`src/rtl/bcd_pkg.sv`:
```
// Shared constants and FSM state type for the binary-to-BCD converter.
package bcd_pkg;

  localparam int BIN_W  = 32;
  localparam int DIGITS = 8;
  localparam int BCD_W  = 4 * DIGITS;
  localparam int CNT_W  = $clog2(BIN_W + 1);

  localparam logic [BIN_W-1:0] MAX_VAL       = 32'd99_999_999;
  localparam logic [BCD_W-1:0] BCD_ALL_NINES = {DIGITS{4'h9}};

  typedef enum logic [1:0] {
    IDLE   = 2'd0,
    SHIFT  = 2'd1,
    FINISH = 2'd2
  } state_t;

endpackage

```
`src/rtl/bcd_add3.sv`:
```
// Double-dabble digit correction: nibbles of 5 or more get +3 before the shift.
module bcd_add3 (
  input  logic [3:0] i_nib,
  output logic [3:0] o_nib
);

  assign o_nib = (i_nib >= 4'd5) ? i_nib + 4'd3 : i_nib;

endmodule

```
`src/rtl/bin_to_bcd_seq.sv`:
```
// Sequential shift-add-3 binary to packed BCD converter with saturation at MAX_VAL.
//
// state  | meaning
// IDLE   | waiting for start; outputs hold the last result
// SHIFT  | one add-3 + shift-left per clock, BIN_W clocks
// FINISH | publish result (or all nines on overflow), pulse done
module bin_to_bcd_seq
  import bcd_pkg::*;
(
  input  logic             clk,
  input  logic             reset_n,
  input  logic             start,
  input  logic [BIN_W-1:0] bin_in,
  output logic [BCD_W-1:0] bcd_out,
  output logic             overflow,
  output logic             busy,
  output logic             done
);

  state_t             r_state;
  logic [BIN_W-1:0]   r_bin;
  logic [BCD_W-1:0]   r_bcd;
  logic [CNT_W-1:0]   r_cnt;
  logic               r_ovf_pend;
  logic [BCD_W-1:0]   w_bcd_adj;
  logic               w_last;

  for (genvar g = 0; g < DIGITS; g++) begin : g_add3
    bcd_add3 u_add3 (
      .i_nib (r_bcd[4*g +: 4]),
      .o_nib (w_bcd_adj[4*g +: 4])
    );
  end

  assign w_last = (r_cnt == CNT_W'(BIN_W - 1));

  always_ff @(posedge clk or negedge reset_n) begin
    if (!reset_n) begin
      r_state    <= IDLE;
      r_bin      <= '0;
      r_bcd      <= '0;
      r_cnt      <= '0;
      r_ovf_pend <= 1'b0;
      bcd_out    <= '0;
      overflow   <= 1'b0;
      busy       <= 1'b0;
      done       <= 1'b0;
    end else begin
      case (r_state)
        IDLE: begin
          done <= 1'b0;
          if (start) begin
            r_bin      <= bin_in;
            r_bcd      <= '0;
            r_ovf_pend <= (bin_in > MAX_VAL);
            r_cnt      <= '0;
            busy       <= 1'b1;
            r_state    <= SHIFT;
          end
        end
        SHIFT: begin
          // Carries out of the top digit are dropped; saturation covers that case.
          r_bcd <= {w_bcd_adj[BCD_W-2:0], r_bin[BIN_W-1]};
          r_bin <= {r_bin[BIN_W-2:0], 1'b0};
          r_cnt <= r_cnt + CNT_W'(1);
          if (w_last) r_state <= FINISH;
        end
        FINISH: begin
          bcd_out  <= r_ovf_pend ? BCD_ALL_NINES : r_bcd;
          overflow <= r_ovf_pend;
          done     <= 1'b1;
          busy     <= 1'b0;
          r_state  <= IDLE;
        end
        default: r_state <= IDLE;
      endcase
    end
  end

endmodule
```
`config.mk`:
```
export PLATFORM = ihp-sg13g2
export DESIGN_NAME = bin_to_bcd_seq
export DESIGN_NICKNAME = d
export VERILOG_FILES = /design/src/rtl/bcd_pkg.sv /design/src/rtl/bcd_add3.sv /design/src/rtl/bin_to_bcd_seq.sv
export SDC_FILE = /design/constraint.sdc
export NUM_CORES = 1
export LEC_CHECK = 0
export BUFFER_PORTS_ARGS = -buffer_cell sg13g2_buf_2
export CAP_MARGIN = 20
export CORE_AREA = 18 18 150 153
export CTS_CLUSTER_DIAMETER = 60
export CTS_CLUSTER_SIZE = 4
export DETAILED_ROUTE_END_ITERATION = 16
export DIE_AREA = 0 0 168 171
export PLACE_DENSITY = 0.87
export SETUP_SLACK_MARGIN = 0.1
export SLEW_MARGIN = 20
export SYNTH_ARGS = -nofsm -noshare
export SYNTH_HDL_FRONTEND = slang
export SYNTH_SLANG_ARGS = --single-unit
```
`constraint.sdc`:
```
create_clock -name clk -period 1.4 [get_ports clk]
set_clock_uncertainty 0.2 [all_clocks]
set_input_delay 0.07 -clock clk [delete_from_list [all_inputs] [get_ports clk]]
set_output_delay 0.07 -clock clk [all_outputs]
set_load 0.02 [all_outputs]
```
`ihp-sg13g2_excerpts/config.mk`:
```
# Excerpt of ihp-sg13g2/config.mk
# A value set with ?= is a default, which the design's own settings replace.
export DONT_USE_CELLS += \
sg13g2_lgcp_1 \
sg13g2_sighold \
sg13g2_slgcp_1 \
sg13g2_dfrbp_2
export MIN_ROUTING_LAYER    ?= Metal2
export MAX_ROUTING_LAYER    ?= Metal5
```
`ihp-sg13g2_excerpts/tech.lef`:
```
# Excerpt of ihp-sg13g2/lef/sg13g2_tech.lef
LAYER Metal1
  TYPE ROUTING ;
  DIRECTION HORIZONTAL ;
  PITCH 0.42 ;
  WIDTH 0.16 ;
END Metal1
LAYER Metal2
  TYPE ROUTING ;
  DIRECTION VERTICAL ;
  PITCH 0.48 ;
  WIDTH 0.20 ;
END Metal2
LAYER Metal3
  TYPE ROUTING ;
  DIRECTION HORIZONTAL ;
  PITCH 0.42 ;
  WIDTH 0.20 ;
END Metal3
LAYER Metal4
  TYPE ROUTING ;
  DIRECTION VERTICAL ;
  PITCH 0.48 ;
  WIDTH 0.20 ;
END Metal4
LAYER Metal5
  TYPE ROUTING ;
  DIRECTION HORIZONTAL ;
  PITCH 0.42 ;
  WIDTH 0.20 ;
END Metal5
# Excerpt of ihp-sg13g2/lef/sg13g2_stdcell.lef
SITE CoreSite
  CLASS CORE ;
  SIZE 0.48 BY 3.78 ;
END CoreSite
```
`ihp-sg13g2_excerpts/setRC.tcl`:
```
# Excerpt of ihp-sg13g2/setRC.tcl
# Resistance in kohm and capacitance in pF, per um of wire. Final timing uses extracted values instead.
set_layer_rc -layer Metal2 -resistance 2.53519E-03 -capacitance 1.69121E-04
set_layer_rc -layer Metal3 -resistance 1.54329E-03 -capacitance 1.82832E-04
set_layer_rc -layer Metal4 -resistance 6.31424E-04 -capacitance 1.66454E-04
set_layer_rc -layer Metal5 -resistance 6.84051E-04 -capacitance 8.57431E-05
set_wire_rc -signal -resistance 2.07259E-03 -capacitance 1.73072E-04
set_wire_rc -clock -resistance 2.48603E-03 -capacitance 1.44812E-04
```
`ihp-sg13g2_excerpts/cells.lib`:
```
/* An excerpt, not the whole library; the values are those that the flow read. It holds, for a
   selection of cell families, the type with the most instances after synthesis of run 1. It also
   covers part of the worst setup path after synthesis of run 1. Delay tables are given for some
   arcs of that path. Further tables are examples, with their first few index points only.
   Everything else is left out. */
/* ihp-sg13g2/lib/sg13g2_stdcell_typ_1p20V_25C.lib */
library (sg13g2_stdcell_typ_1p20V_25C) {
  delay_model : table_lookup;
  capacitive_load_unit (1,pf);
  leakage_power_unit : "1pW";
  time_unit : "1ns";
  voltage_unit : "1V";
  input_threshold_pct_fall : 50;
  input_threshold_pct_rise : 50;
  nom_temperature : 25;
  nom_voltage : 1.2;
  output_threshold_pct_fall : 50;
  output_threshold_pct_rise : 50;
  slew_lower_threshold_pct_fall : 20;
  slew_lower_threshold_pct_rise : 20;
  slew_upper_threshold_pct_fall : 80;
  slew_upper_threshold_pct_rise : 80;
  operating_conditions (sg13g2_stdcell_typ_1p20V_25C) {
    process : 1;
    temperature : 25;
    voltage : 1.2;
  }
  lu_table_template (TIMING_DELAY_7x7ds1) {
    variable_1 : input_net_transition;
    variable_2 : total_output_net_capacitance;
  }
  power_lut_template (passive_POWER_7x1ds1) {
    variable_1 : input_transition_time;
  }
  cell (sg13g2_buf_8) {
    area : 23.5872;
    pin (X) {
      direction : "output";
      function : "A";
      timing () {
        related_pin : "A";
        timing_sense : positive_unate;
        timing_type : combinational;
        cell_fall (TIMING_DELAY_7x7ds1) {
          index_1 ("0.0186, 0.0966, 0.174, 0.3294, 0.6408, 1.263, 2.5074");
          index_2 ("0.001, 0.1872, 0.312, 0.5184, 0.864, 1.44, 2.4");
          values ( \
            "0.0630408, 0.128584, 0.164302, 0.222447, 0.319423, 0.480942, 0.749679", \
            "0.100198, 0.166951, 0.202729, 0.260967, 0.357986, 0.519298, 0.787991", \
            "0.124937, 0.193854, 0.229647, 0.287936, 0.384826, 0.546217, 0.814808", \
            "0.160674, 0.234479, 0.270332, 0.328381, 0.425315, 0.58644, 0.855168", \
            "0.209615, 0.292884, 0.329405, 0.386781, 0.483137, 0.643491, 0.912004", \
            "0.270826, 0.368124, 0.405768, 0.465241, 0.5607, 0.720198, 0.98756", \
            "0.347584, 0.465706, 0.509064, 0.569767, 0.666411, 0.82741, 1.09411" \
          );
        }
      }
    }
    pin (A) {
      direction : "input";
      capacitance : 0.00856578;
    }
  }
  cell (sg13g2_dfrbpq_1) {
    area : 48.9888;
    cell_leakage_power : 510.516;
    pin (Q) {
      direction : "output";
      function : "IQ";
    }
    pin (CLK) {
      direction : "input";
      capacitance : 0.00276968;
      internal_power () {
        rise_power (passive_POWER_7x1ds1) {
          index_1 ("0.0186, 0.0966");
          values ( \
            "0.0110468, 0.0106605" \
          );
        }
      }
    }
    pin (D) {
      direction : "input";
      capacitance : 0.00141962;
    }
    pin (RESET_B) {
      direction : "input";
      capacitance : 0.00508666;
    }
    ff (IQ,IQN) {
      clear : "RESET_B'";
      clocked_on : "CLK";
      next_state : "D";
    }
  }
  cell (sg13g2_nand2_1) {
    area : 7.2576;
    cell_leakage_power : 81.2456;
    pin (Y) {
      direction : "output";
      function : "!(A*B)";
    }
    pin (A) {
      direction : "input";
      capacitance : 0.00288593;
    }
    pin (B) {
      direction : "input";
      capacitance : 0.00297812;
    }
  }
  cell (sg13g2_nand2b_1) {
    area : 9.072;
    pin (Y) {
      direction : "output";
      function : "!(!A_N*B)";
      timing () {
        related_pin : "B";
        timing_sense : negative_unate;
        timing_type : combinational;
        cell_fall (TIMING_DELAY_7x7ds1) {
          index_1 ("0.0186, 0.0966, 0.174, 0.3294, 0.6408, 1.263, 2.5074");
          index_2 ("0.001, 0.0234, 0.039, 0.0648, 0.108, 0.18, 0.3");
          values ( \
            "0.0378554, 0.132506, 0.196462, 0.302053, 0.478916, 0.773413, 1.26427", \
            "0.0611691, 0.167966, 0.232847, 0.338875, 0.515902, 0.81089, 1.30158", \
            "0.0754259, 0.198831, 0.266945, 0.37446, 0.551809, 0.846785, 1.33795", \
            "0.0940075, 0.24977, 0.326231, 0.441276, 0.622631, 0.918241, 1.40941", \
            "0.118875, 0.329258, 0.423382, 0.556032, 0.754215, 1.0608, 1.55492", \
            "0.15409, 0.447406, 0.570418, 0.737968, 0.97323, 1.31611, 1.83709", \
            "0.205912, 0.609021, 0.783527, 1.00924, 1.31097, 1.72908, 2.32408" \
          );
        }
      }
    }
    pin (A_N) {
      direction : "input";
      capacitance : 0.00224218;
    }
    pin (B) {
      direction : "input";
      capacitance : 0.00302537;
    }
  }
  cell (sg13g2_o21ai_1) {
    area : 9.072;
    cell_leakage_power : 126.64;
    pin (Y) {
      direction : "output";
      function : "!((A1+A2)*B1)";
      timing () {
        related_pin : "A2";
        timing_sense : negative_unate;
        timing_type : combinational;
        cell_fall (TIMING_DELAY_7x7ds1) {
          index_1 ("0.0186, 0.0966, 0.174, 0.3294, 0.6408, 1.263, 2.5074");
          index_2 ("0.001, 0.0234, 0.039, 0.0648, 0.108, 0.18, 0.3");
          values ( \
            "0.0393224, 0.133673, 0.19786, 0.304057, 0.481726, 0.777599, 1.27088", \
            "0.0625656, 0.168741, 0.233757, 0.340186, 0.518086, 0.81456, 1.30742", \
            "0.0752713, 0.197652, 0.26575, 0.373535, 0.551716, 0.848064, 1.34173", \
            "0.0903018, 0.244209, 0.320506, 0.435625, 0.617644, 0.914489, 1.40805", \
            "0.105905, 0.314431, 0.408094, 0.540585, 0.739224, 1.04678, 1.54334", \
            "0.119384, 0.412472, 0.536391, 0.703169, 0.938571, 1.28172, 1.80436", \
            "0.127418, 0.532428, 0.707497, 0.935265, 1.23622, 1.65535, 2.25106" \
          );
        }
      }
    }
    pin (A1) {
      direction : "input";
      capacitance : 0.00337155;
    }
    pin (A2) {
      direction : "input";
      capacitance : 0.0033406;
    }
    pin (B1) {
      direction : "input";
      capacitance : 0.00320963;
    }
  }
}
```
* Word level (Yosys, flattened, before mapping)
Cells that the tools add are included.
** Operators by class
- Add/sub/neg operators :: 9
- $lt $le $gt $ge :: 9
- Equality and inequality tests :: 5
- Mux-type cells :: 21
- Reductions and logical operators :: 7
** Operators with widths (number)
- one-hot mux 32 bit (2 select lines) :: 2
- two-way mux 32 bit :: 3
- greater-or-equal comparator 4 x 3 -> 1 bit, second input constant :: 8
- greater-than comparator 32 x 27 -> 1 bit, second input constant :: 1
- adder 4 x 2 -> 4 bit, second input constant :: 7
- two-way mux 4 bit :: 7
- one-hot mux 6 bit (2 select lines) :: 1
- AND reduction 2 bit :: 4
- adder 6 x 1 -> 6 bit, second input constant :: 1
- == test 6 x 5 -> 1 bit, second input constant :: 1
- two-way mux 6 bit :: 1
- two-way mux 2 bit :: 2
- inequality test 2 bit, second input constant :: 2
- one-hot mux 1 bit (2 select lines) :: 2
- one-hot mux 2 bit (2 select lines) :: 1
- nonzero test 2 bit :: 2
- adder 3 x 2 -> 3 bit, second input constant :: 1
- two-way mux 3 bit :: 1
- == test 2 x 1 -> 1 bit, second input constant :: 1
- == test 2 bit, second input constant :: 1
- zero test 2 bit :: 1
- two-way mux 1 bit :: 1
** Storage, ports and cells
- Bits in registers :: 108
- Output and inout port bits :: 35
- Logic and storage cells :: 60

* Longest topological paths before layout
Gate-level depths: netlist of run 1.
- Word-level depth :: 3
- Mapped depth :: 8
- Mapped depth without buffers :: 4

* Hierarchy
Synthesis of run 1 repeated with hierarchy kept, for this count alone.
** Unflattened totals
- Cells, all modules :: 591
- Area, all modules :: 10042.9 µm²
** By module, submodules not included
- bin_to_bcd_seq :: cells each 487, area an instance 8896.5 µm², instances 1, sequential area each 5290.8 µm²
- bcd_add3 :: cells each 13, area an instance 143.3 µm², instances 8, sequential area each 0.0 µm²

* Worst setup path after synthesis of run 1
OpenSTA, ideal clock, no wires.
- Kind :: reg-to-reg
- Start :: register r_state[0]
- End :: register r_bcd[23]
- Library setup time :: 0.118 ns
- Period minus slack after synthesis :: 1.048 ns
- Setup slack :: 0.352 ns
- Cell stages (with the launch flop) :: 8
- Path buffers :: 3
- Arrival :: 0.730 ns
- Required time :: 1.082 ns
- Path through :: dfrbpq_1 buf_8 nand2b_1 buf_8 buf_4 nor3_1 o21ai_1 nand2_1
** Between the ends
- Longest elaborated chain between the ends :: 3
- Elaborated cells between the ends (all ways) :: 6
** RTL lines
- from (decl) :: line bin_to_bcd_seq.sv:20 : state_t r_state;
- from (signal assigned) :: line bin_to_bcd_seq.sv:39 : r_state <= IDLE;
- from (signal assigned) :: line bin_to_bcd_seq.sv:58 : r_state <= SHIFT;
- from (signal assigned) :: line bin_to_bcd_seq.sv:66 : if (w_last) r_state <= FINISH;
- == test 2 x 1 -> 1 bit / zero test 2 bit (equally long branches) :: line bin_to_bcd_seq.sv:49 : case (r_state)
- nonzero test 2 bit (no line) / inequality test 2 bit (equally long branches)
- AND reduction 2 bit (no line)
- to (signal assigned) :: line bin_to_bcd_seq.sv:63 : r_bcd <= {w_bcd_adj[BCD_W-2:0], r_bin[BIN_W-1]};
- to (decl) :: line bin_to_bcd_seq.sv:22 : logic [BCD_W-1:0] r_bcd;
Several ways; a longest one is shown, not always the timed one.
A chain may end at the register's enable or synchronous reset.

* Worst setup path in the final report of run 1
- Start :: register r_state[1]
- End :: register r_bin[14]
** Between the ends
- Longest elaborated chain between the ends :: 3
- Elaborated cells between the ends (all ways) :: 6
** RTL lines
- == test 2 x 1 -> 1 bit / zero test 2 bit (equally long branches) :: line bin_to_bcd_seq.sv:49
- nonzero test 2 bit (no line) / inequality test 2 bit (equally long branches)
- AND reduction 2 bit (no line)
- to (signal assigned) :: line bin_to_bcd_seq.sv:53 : r_bin <= bin_in;
- to (signal assigned) :: line bin_to_bcd_seq.sv:64 : r_bin <= {r_bin[BIN_W-2:0], 1'b0};
- to (decl) :: line bin_to_bcd_seq.sv:21 : logic [BIN_W-1:0] r_bin;
Several ways; a longest one is shown, not always the timed one.

* Cells and area after synthesis of run 1, for the excerpt's cell types
** Cells by type
- dfrbpq_1 :: number 108, area 5290.8 µm²
- o21ai_1 :: number 82, area 743.9 µm²
- nand2_1 :: number 64, area 464.5 µm²
- nand2b_1 :: number 32, area 290.3 µm²
- buf_8 :: number 11, area 259.5 µm²
- types not in the excerpt (20) :: number 302, area 2756.9 µm²
- all cells :: number 599, area 9805.9 µm²

* Worst setup path after synthesis of run 1, arc by arc
OpenSTA, ideal clock, no wires.
** Start of the path
- Kind :: reg-to-reg
- Clock arrival at the launching flip-flop :: 0.0000 ns
** Arcs
- dfrbpq_1 :: timing arc CLK to Q, edges rise to rise, input slew 0.0000 ns, output load 0.0145 pF, arc delay 0.1865 ns
- buf_8 :: timing arc A to X, edges rise to rise, input slew 0.0688 ns, output load 0.0294 pF, arc delay 0.0915 ns
- nand2b_1 :: timing arc B to Y, edges rise to fall, input slew 0.0303 ns, output load 0.0084 pF, arc delay 0.0733 ns
- buf_8 :: timing arc A to X, edges fall to fall, input slew 0.0631 ns, output load 0.0290 pF, arc delay 0.0942 ns
- buf_4 :: timing arc A to X, edges fall to fall, input slew 0.0278 ns, output load 0.0288 pF, arc delay 0.0862 ns
- nor3_1 :: timing arc B to Y, edges fall to rise, input slew 0.0369 ns, output load 0.0035 pF, arc delay 0.0998 ns
- o21ai_1 :: timing arc A2 to Y, edges rise to fall, input slew 0.0870 ns, output load 0.0028 pF, arc delay 0.0683 ns
- nand2_1 :: timing arc A to Y, edges fall to rise, input slew 0.0412 ns, output load 0.0014 pF, arc delay 0.0301 ns
** End of the path
- Arrival :: 0.7298 ns
- Required time :: 1.0816 ns
- Setup slack :: 0.3518 ns

==> results.yml, run 1 <==
status:
  status: "finished, violations left"
  violations: "max-fanout violations"
sta:
  grt_setup_unrepaired: "yes"
  worst_slack_ps: 157
  setup_viol: 0
  fin_crit_ps: 1240
  fin_crit_sh: 0.888
  worstMarginPinSlew_ps: 256
  slew_violations: 0
  relSlewSlack: 0.898
  finalSetupTns_ps: 0
  clock.fmax_mhz: 805
  drv_fanout: 1
  hold_viol: 0
placement:
  portBuffers: 69
  place_ws_ps: 112
  dp_hpwl_um: 14100
  place.gp.congestion: 0.547
logic_synthesis:
  synth_area_leaders: "dfrbpq_1, o21ai_1, a21oi_1"
  syn_nets: 634
  ys_seq_area_frac: 0.540
  postSynthAreaPerCell_um2: 16.4
  synth_cell_types: 25
  syn_area_um2: 9810
  postSynthCellCount: 599
  yosysTopAreaCellShare: 0.540
  ys_warn_count: 1
  ys_seq_elements: 108
  yosys.area.top_type: "dfrbpq_1"
cells_and_area:
  nets: 792
  diodes: 0
  final_common_cell: "dfrbpq_1"
  seq_area_um2: 5290
  final_cell_mix: "dfrbpq_1, buf_2, o21ai_1"
  final_layout_size_suffix_gt1_frac: 0.153
  syn_to_final_growth_pct: 17.7
  multiInputGateArea_um2: 3630
  fin_util: 0.663
  fill_cells: 801
route:
  dr.pass1.iters: 4
  vias: 4838
  drc_errors: 0
  vias_per_cell: 6.37
  ant_nets: 0
  drt-total-wl_um: 19100
  routedWlPerCell_um: 25.1
  drt_iter0_drc: 310
critical_path:
  worstPathMaxFanout: 8
  cp.arrival_ps: 1240
  cp.required_ps: 1400
  cp-start-kind: "flip-flop"
  criticalPathCategory: "reg -> reg"
  endpoint_kind: "flip-flop"
clock_network:
  cts_tree: "done"
  numCtsBuffers: 17
  clk_pin_slew_ps: 40
  clockBufferDepth: 2
  cts_root_buf: "buf_4"
  worstSkewPairLatency_ps: 330
  cts_sinks: 108
  htree_levels: 4
floorplanning:
  dieWidth_um: 168
  initial_core_util: 0.564
  tap-cell-count: 0
  core_um2: 17400
  io_pins: 70
  dieHeight_um: 171
  num_rows: 35
  die_area_um2: 28700
grt:
  busiest_layer: "Metal2"
  grtUsagemetal4: 0.000976
  grt_pass1_wl_um: 30700
  grt_usage: 0.0919
  use_metal2: 0.245
  grt_util_metal3: 0.137
  antenna_found_initial: 0
  grt_max_degree: 17
  grt_pass1_vias: 4645
  gr-total-overflow: 0
power:
  leakage_nw: 452
  vdd_ir_drop_max_v: 0.00804
  power_density_nw_per_um2: 931
  power_mw: 10.7
worst_hold_path:
  hp-class: "reg -> reg"
flow_run:
  drv_cap: 0
## power breakdown
part | total [mW] | switching, mW | internal [mW]
clock | 1.59 | 0.718 | 0.871
sequential | 6.27 | 0.637 | 5.64
combinational | 2.88 | 1.52 | 1.36
## layout make-up
| class | count | area share |
|---|---|---|
| repair buffers | 194 | 0.171 |
| inverters | 42 | 0.0198 |
| clock buffers | 17 | 0.0340 |
| clock inverters | 4 | 0.00189 |
| multi-input cells | 394 | 0.315 |
| flip-flops and latches | 108 | 0.459 |
## state kept, by name, indices dropped and copies added, names as in the netlist
name,flops
bcd_out,32
r_bcd,32
r_bin,32
r_cnt,6
r_state,2
busy,1
done,1
overflow,1
r_ovf_pend,1
## Yosys cell counts
cell type	instances
dfrbpq_1	108
o21ai_1	82
nand2_1	64
a21oi_1	58
inv_1	42
nand2b_1	32
nor3_1	31
and2_1	26
a22oi_1	25
nor2_1	24
buf_1	22
buf_2	13
buf_8	11
a21o_1	10
buf_4	9
nand3_1	9
or2_1	8
xnor2_1	7
mux2_1	6
nand4_1	3
nor2b_1	3
nor4_1	3
and2_2	1
mux2_2	1
nor3_2	1
## worst max-delay path: stages, from the launching register on
cell	delay [ps]
dfrbpq_1	270
inv_1	70
o21ai_1	100
buf_2	200
buf_1	150
nand2_1	70
o21ai_1	50
## metrics by stage
| stage | hold WS (ps) | std cells | instance area (um2) |
|---|---|---|---|
| 5_1_grt | 96.4 | 759 | 11500 |
| 2_1_floorplan | -33.0 | 599 | 9810 |
| 4_1_cts | 66.8 | 758 | 11500 |
| 3_3_place_gp | 52.1 | 701 | 10500 |
| 3_5_place_dp | 53.8 | 703 | 10500 |
| 6_report | 83.0 | 759 | 11500 |
## routing by layer
| layer | routed length (um) | up-vias |
|---|---|---|
| Metal1 | - | 2405 |
| Metal2 | 9880 | 2242 |
| Metal3 | 8280 | 189 |
| Metal4 | 901 | 2 |
| Metal5 | 4 | - |
## kinds of logic (layout without fill, tap and decap cells)
logic type,Yosys count,after routing,share of synthesized area
compound gates,175,175,0.170
xor+xnor,7,7,0.0104
buf+inv,97,257,0.0914
flops,108,108,0.540
mux,7,7,0.0131
simple gates,205,205,0.175
## path summary, 6_finish.rpt
path	from	to	slack [ps]	cells after the start
setup reg to reg	r_state[1]$_DFFE_PN0P_	r_bin[14]$_DFFE_PN0P_	160	6
hold / removal	bcd_out[1]$_DFFE_PN0P_	bcd_out[1]$_DFFE_PN0P_	80	2
min in group asynchronous	reset_n	r_bin[1]$_DFFE_PN0P_	170	2
setup / recovery	r_state[1]$_DFFE_PN0P_	r_bin[14]$_DFFE_PN0P_	160	6
max in group asynchronous	reset_n	r_bin[22]$_DFFE_PN0P_	270	6
hold reg to reg	bcd_out[1]$_DFFE_PN0P_	bcd_out[1]$_DFFE_PN0P_	80	2
## what timing repair did
item,CTS,global route
endpoints found under the hold margin,48,0
pin swaps,0,1
setup endpoints to repair,4,49
setup buffers,0,1
hold buffers,34,0
resized for setup,2,12
No activity file was read; power rests on OpenSTA's default activity.
==> run 2: changes to the inputs <==
--- a/config.mk
+++ b/config.mk
@@ -8,6 +8,7 @@
 export BUFFER_PORTS_ARGS = -buffer_cell sg13g2_buf_2
 export CAP_MARGIN = 20
 export CORE_AREA = 18 18 150 153
+export CTS_BUF_LIST = sg13g2_buf_16
 export CTS_CLUSTER_DIAMETER = 60
 export CTS_CLUSTER_SIZE = 4
 export DETAILED_ROUTE_END_ITERATION = 16
==> results.yml, run 2 (synthesized netlist as in run 1, its figures left out) <==
status:
  status: "finished, violations left"
  violations: "max-fanout violations"
power:
  comb_power_share: 0.247
  power.switching_mw: 3.06
  p_int_mw: 8.77
  power_density_nw_per_um2: 991
  seqPwrFrac: 0.532
  power_mw: 11.8
  switching_share: 0.259
  clockPowerShare: 0.222
  leakage_nw: 443
  vdd_ir_drop_max_v: 0.00813
route:
  drt-total-wl_um: 19600
  routedWlPerCell_um: 25.7
  drc_errors: 0
  vias_per_cell: 6.37
  drt_iter0_drc: 325
  vias: 4858
  dr.pass1.iters: 4
  ant_nets: 0
sta:
  worstMarginPinSlew_ps: 254
  setup_viol: 0
  clock.fmax_mhz: 781
  fin_crit_ps: 1280
  worst_slack_ps: 119
  slew_violations: 0
  hold_viol: 0
  grt_setup_unrepaired: "yes"
  fin_crit_sh: 0.915
  drv_fanout: 1
  finalSetupTns_ps: 0
  relSlewSlack: 0.899
clock_network:
  clockBufferDepth: 2
  worstSkewPairLatency_ps: 220
  cts_tree: "done"
  clk_pin_slew_ps: 30
  cts_root_buf: "buf_16"
  numCtsBuffers: 17
  htree_levels: 4
  cts_sinks: 108
grt:
  grt_pass1_vias: 4744
  grt_max_degree: 17
  gr-total-overflow: 0
  grt_pass1_wl_um: 31100
  grt_usage: 0.0937
  antenna_found_initial: 0
critical_path:
  r2r_slack_ps: 120
  crit_chain: "o21ai_1 -> buf_4 -> buf_1 -> nand2_1 -> o21ai_1"
  critPathMaxStageDelay_ps: 220
  crit_end: "r_bcd[9]$_DFFE_PN0P_"
  r2r-start: "r_state[0]$_DFFE_PN0P_"
  crit_path_start: "r_state[0]$_DFFE_PN0P_"
  endpoint_kind: "flip-flop"
  cp.arrival_ps: 1160
  criticalPathCategory: "reg -> reg"
  cp-start-kind: "flip-flop"
  slowest_stage: "o21ai_1"
  cp_common_cell: "o21ai_1"
  reg2reg_to: "r_bcd[9]$_DFFE_PN0P_"
  cp.required_ps: 1280
  worstPathMaxFanout: 8
  reg2reg_depth: 5
cells_and_area:
  reg_top3: "bcd_out (32), r_bcd (32), r_bin (32)"
  final_cell_mix: "dfrbpq_1, o21ai_1, buf_2"
  fin_util: 0.687
  fill_cells: 747
  nets: 796
  fin_area_um2: 11900
  diodes: 0
  syn_to_final_growth_pct: 21.8
  final_common_cell: "dfrbpq_1"
  final_layout_size_suffix_gt1_frac: 0.149
placement:
  placed_area_um2: 10500
  place.gp.congestion: 0.547
  dp_hpwl_um: 14100
  place_ws_ps: 112
  portBuffers: 69
flow_run:
  drv_cap: 0
floorplanning:
  die_area_um2: 28700
  dieHeight_um: 171
  core_um2: 17400
  num_rows: 35
  dieWidth_um: 168
  tap-cell-count: 0
  initial_core_util: 0.564
  io_pins: 70
worst_hold_path:
  hp-class: "reg -> reg"
## run 2: cell count changes in the layout (fill, tap and decap cells not counted), sizes merged
| cell | change |
|---|---|
| buf | +4 |
## run 2: area by class of cell
class	count	area, um2	area share
Sequential cell	108	5290	0.443
Multi-Input combinational cell	394	3630	0.304
Timing Repair Buffer	198	2000	0.167
Clock buffer	17	771	0.0646
Inverter	42	229	0.0191
Clock inverter	4	21.8	0.00182
## run 2: through the flow
stage                     std cells  hold slack [ps]
after CTS                       758             83.2
after floorplan                 599            -33.0
final                           763             79.3
after global routing            763             96.4
after global placement          701             52.1
after detailed placement        703             53.8
## run 2: layer usage
metal   part of all wire  GRT usage  vias to the layer above  routed length, um
Metal5                 0          0                        -                  0
Metal1                 -          -                     2411                  -
Metal3              0.43      0.136                      196               8400
Metal4             0.058    0.00374                        0               1140
Metal2              0.51      0.251                     2251              10000
## run 2: timing repair
item | CTS | global route
gates resized for setup | 1 | 11
endpoints found under the setup margin | 2 | 61
pin swaps | 0 | 1
endpoints found under the hold margin | 37 | 0
setup buffers | 0 | 5
gates cloned | 0 | 0
hold buffers | 34 | 0
## run 2: worst min-delay path by stage
stage                                 start                      end  slack (ps)  cells after the start
CTS                  bcd_out[1]$_DFFE_PN0P_   bcd_out[1]$_DFFE_PN0P_          80                      2
global placement                  bin_in[0]     r_bin[0]$_DFFE_PN0P_          50                      3
finish               bcd_out[1]$_DFFE_PN0P_   bcd_out[1]$_DFFE_PN0P_          80                      2
detailed placement                bin_in[0]     r_bin[0]$_DFFE_PN0P_          50                      3
floorplan                           reset_n   bcd_out[0]$_DFFE_PN0P_         -30                      0
global route        bcd_out[13]$_DFFE_PN0P_  bcd_out[13]$_DFFE_PN0P_         100                      2
## run 2: critical path, delay by kind of cell, from the launching register on
family	cells	cell delay [ps]
buf+inv	2	350
compound gates	2	270
flops	1	210
simple gates	1	110
## run 2: power by group through the flow
stage                     logic (mW)  clock network [mW]  registers [mW]
final                           2.92                2.62            6.29
after global routing            3.24                2.75            6.39
after CTS                       2.84                2.65            6.28
after detailed placement        2.74                   0            6.31
after global placement          2.55                   0            6.24
after floorplan                 2.25                   0            6.07
==> run 3: changes to the inputs <==
--- a/config.mk
+++ b/config.mk
@@ -7,13 +7,13 @@
 export LEC_CHECK = 0
 export BUFFER_PORTS_ARGS = -buffer_cell sg13g2_buf_2
 export CAP_MARGIN = 20
-export CORE_AREA = 18 18 150 153
+export CORE_AREA = 18 18 129 176
 export CTS_BUF_LIST = sg13g2_buf_16
 export CTS_CLUSTER_DIAMETER = 60
 export CTS_CLUSTER_SIZE = 4
 export DETAILED_ROUTE_END_ITERATION = 16
-export DIE_AREA = 0 0 168 171
-export PLACE_DENSITY = 0.87
+export DIE_AREA = 0 0 147 194
+export PLACE_DENSITY = 0.88
 export SETUP_SLACK_MARGIN = 0.1
 export SLEW_MARGIN = 20
 export SYNTH_ARGS = -nofsm -noshare
==> results.yml, run 3 (synthesized netlist as in run 1, its figures left out) <==
critical_path:
  reg2reg_depth: 7
  criticalPathCategory: "reg -> reg"
  worstPathMaxFanout: 8
  r2r-start: "r_state[1]$_DFFE_PN0P_"
  slowest_stage: "dfrbpq_1"
  cp.arrival_ps: 1130
  reg2reg_to: "r_bin[0]$_DFFE_PN0P_"
  cp-start-kind: "flip-flop"
  critPathMaxStageDelay_ps: 240
  crit_chain: "inv_1 -> o21ai_1 -> buf_1 -> buf_2 -> buf_1 -> a22oi_1 -> inv_1"
  cp.required_ps: 1300
  endpoint_kind: "flip-flop"
  r2r_slack_ps: 170
cells_and_area:
  reg_top3: "bcd_out (32), r_bcd (32), r_bin (32)"
  syn_to_final_growth_pct: 20.4
  diodes: 0
  final_cell_mix: "dfrbpq_1, buf_2, o21ai_1"
  final_layout_size_suffix_gt1_frac: 0.148
  fill_cells: 759
  nets: 788
  final_common_cell: "dfrbpq_1"
route:
  metal3WireLength_um: 7400
  wl_metal2_um: 10200
  vias_per_cell: 6.38
  drc_errors: 0
  vias: 4820
  ant_nets: 0
  dr.pass1.iters: 4
  routedWlPerCell_um: 24.7
  metal4_wirelength_um: 1020
  drt-total-wl_um: 18600
  drt_iter0_drc: 287
worst_hold_path:
  hp-start: "bcd_out[18]$_DFFE_PN0P_"
  hp-class: "reg -> reg"
  hold_depth: 2
  min_to: "bcd_out[18]$_DFFE_PN0P_"
clock_network:
  numCtsBuffers: 17
  cts_sinks: 108
  cts_tree: "done"
  clockBufferDepth: 2
  clk_pin_slew_ps: 30
  cts_root_buf: "buf_16"
  htree_levels: 4
  worstSkewPairLatency_ps: 210
status:
  status: "finished, violations left"
  violations: "max-fanout violations"
power:
  comb_power_share: 0.238
  power_density_nw_per_um2: 989
  clockPowerShare: 0.224
  vdd_ir_drop_max_v: 0.00966
  p_int_mw: 8.71
  switching_share: 0.254
  leakage_nw: 425
  seqPwrFrac: 0.538
  power.switching_mw: 2.97
floorplanning:
  tap-cell-count: 0
  core_um2: 17100
  dieWidth_um: 147
  io_pins: 70
  num_rows: 41
  dieHeight_um: 194
  die_area_um2: 28500
  initial_core_util: 0.573
sta:
  setup_viol: 0
  fin_crit_ps: 1230
  hold_viol: 0
  fin_crit_sh: 0.879
  worst_slack_ps: 169
  relSlewSlack: 0.899
  worstMarginPinSlew_ps: 252
  drv_fanout: 1
  grt_setup_unrepaired: "yes"
  slew_violations: 0
  finalSetupTns_ps: 0
  clock.fmax_mhz: 812
grt:
  grt_pass1_vias: 4620
  antenna_found_initial: 0
  grt_pass1_wl_um: 29700
  gr-total-overflow: 0
  grt_usage: 0.0914
  grt_max_degree: 17
placement:
  portBuffers: 69
  place_ws_ps: 121
  place.gp.congestion: 0.531
  dp_hpwl_um: 13300
flow_run:
  drv_cap: 0
==> run 3: stage by stage <==
stage	util	instance area, um2	hold slack (ps)	power [mW]	cells
6_report	0.690	11800	78.2	11.7	755
2_1_floorplan	-	9810	-33.0	8.32	599
5_1_grt	0.690	11800	94.9	12.2	755
3_3_place_gp	0.608	10400	53.7	8.71	698
4_1_cts	0.687	11800	81.7	11.6	753
3_5_place_dp	0.608	10400	59.4	8.93	698
==> run 3: layout make-up <==
| type | count | area [um2] | share of cell area |
|---|---|---|---|
| Multi-Input combinational cell | 394 | 3630 | 0.307 |
| Timing Repair Buffer | 190 | 1870 | 0.158 |
| Clock buffer | 17 | 771 | 0.0653 |
| Inverter | 42 | 229 | 0.0194 |
| Clock inverter | 4 | 21.8 | 0.00184 |
| Sequential cell | 108 | 5290 | 0.448 |
==> run 3: worst max-delay path, delay by kind of cell, from the launching register on <==
family                 cells  cell delay (ps)
AOI/OAI and AO/OA          2              160
buffers and inverters      5              510
DFF                        1              240
==> run 3: metal layers <==
metal	vias up	global-route usage	share of wire
Metal3	193	0.123	0.40
Metal4	2	0	0.055
Metal2	2212	0.261	0.55
Metal1	2413	-	-
Metal5	-	0	0.00048
==> run 3: how the worst max path moves through the flow <==
stage | startpoint | to | slack, ps | cells after the start
after floorplan | r_state[0]$_DFFE_PN0P_ | r_bcd[23]$_DFFE_PN0P_ | 350 | 7
after global placement | r_state[0]$_DFFE_PN0P_ | r_bcd[29]$_DFFE_PN0P_ | 180 | 5
after detailed placement | r_state[0]$_DFFE_PN0P_ | r_bcd[17]$_DFFE_PN0P_ | 120 | 5
after CTS | r_state[0]$_DFFE_PN0P_ | r_bcd[17]$_DFFE_PN0P_ | 100 | 5
after global routing | r_state[1]$_DFFE_PN0P_ | bcd_out[27]$_DFFE_PN0P_ | 100 | 4
final | r_state[1]$_DFFE_PN0P_ | r_bin[0]$_DFFE_PN0P_ | 170 | 7
==> run 3: power by group through the flow <==
| stage | clock network, mW | registers, mW | logic (mW) |
|---|---|---|---|
| after detailed placement | 0 | 6.30 | 2.63 |
| after floorplan | 0 | 6.07 | 2.25 |
| after CTS | 2.64 | 6.28 | 2.71 |
| after global routing | 2.76 | 6.39 | 3.08 |
| after global placement | 0 | 6.24 | 2.47 |
| final | 2.62 | 6.28 | 2.78 |
==> run 3: timing repair <==
action	4_1_cts	5_1_grt
gates resized for setup	0	14
setup buffers	0	2
hold buffers	34	0
endpoints found under the hold margin	35	0
setup endpoints to repair	0	56
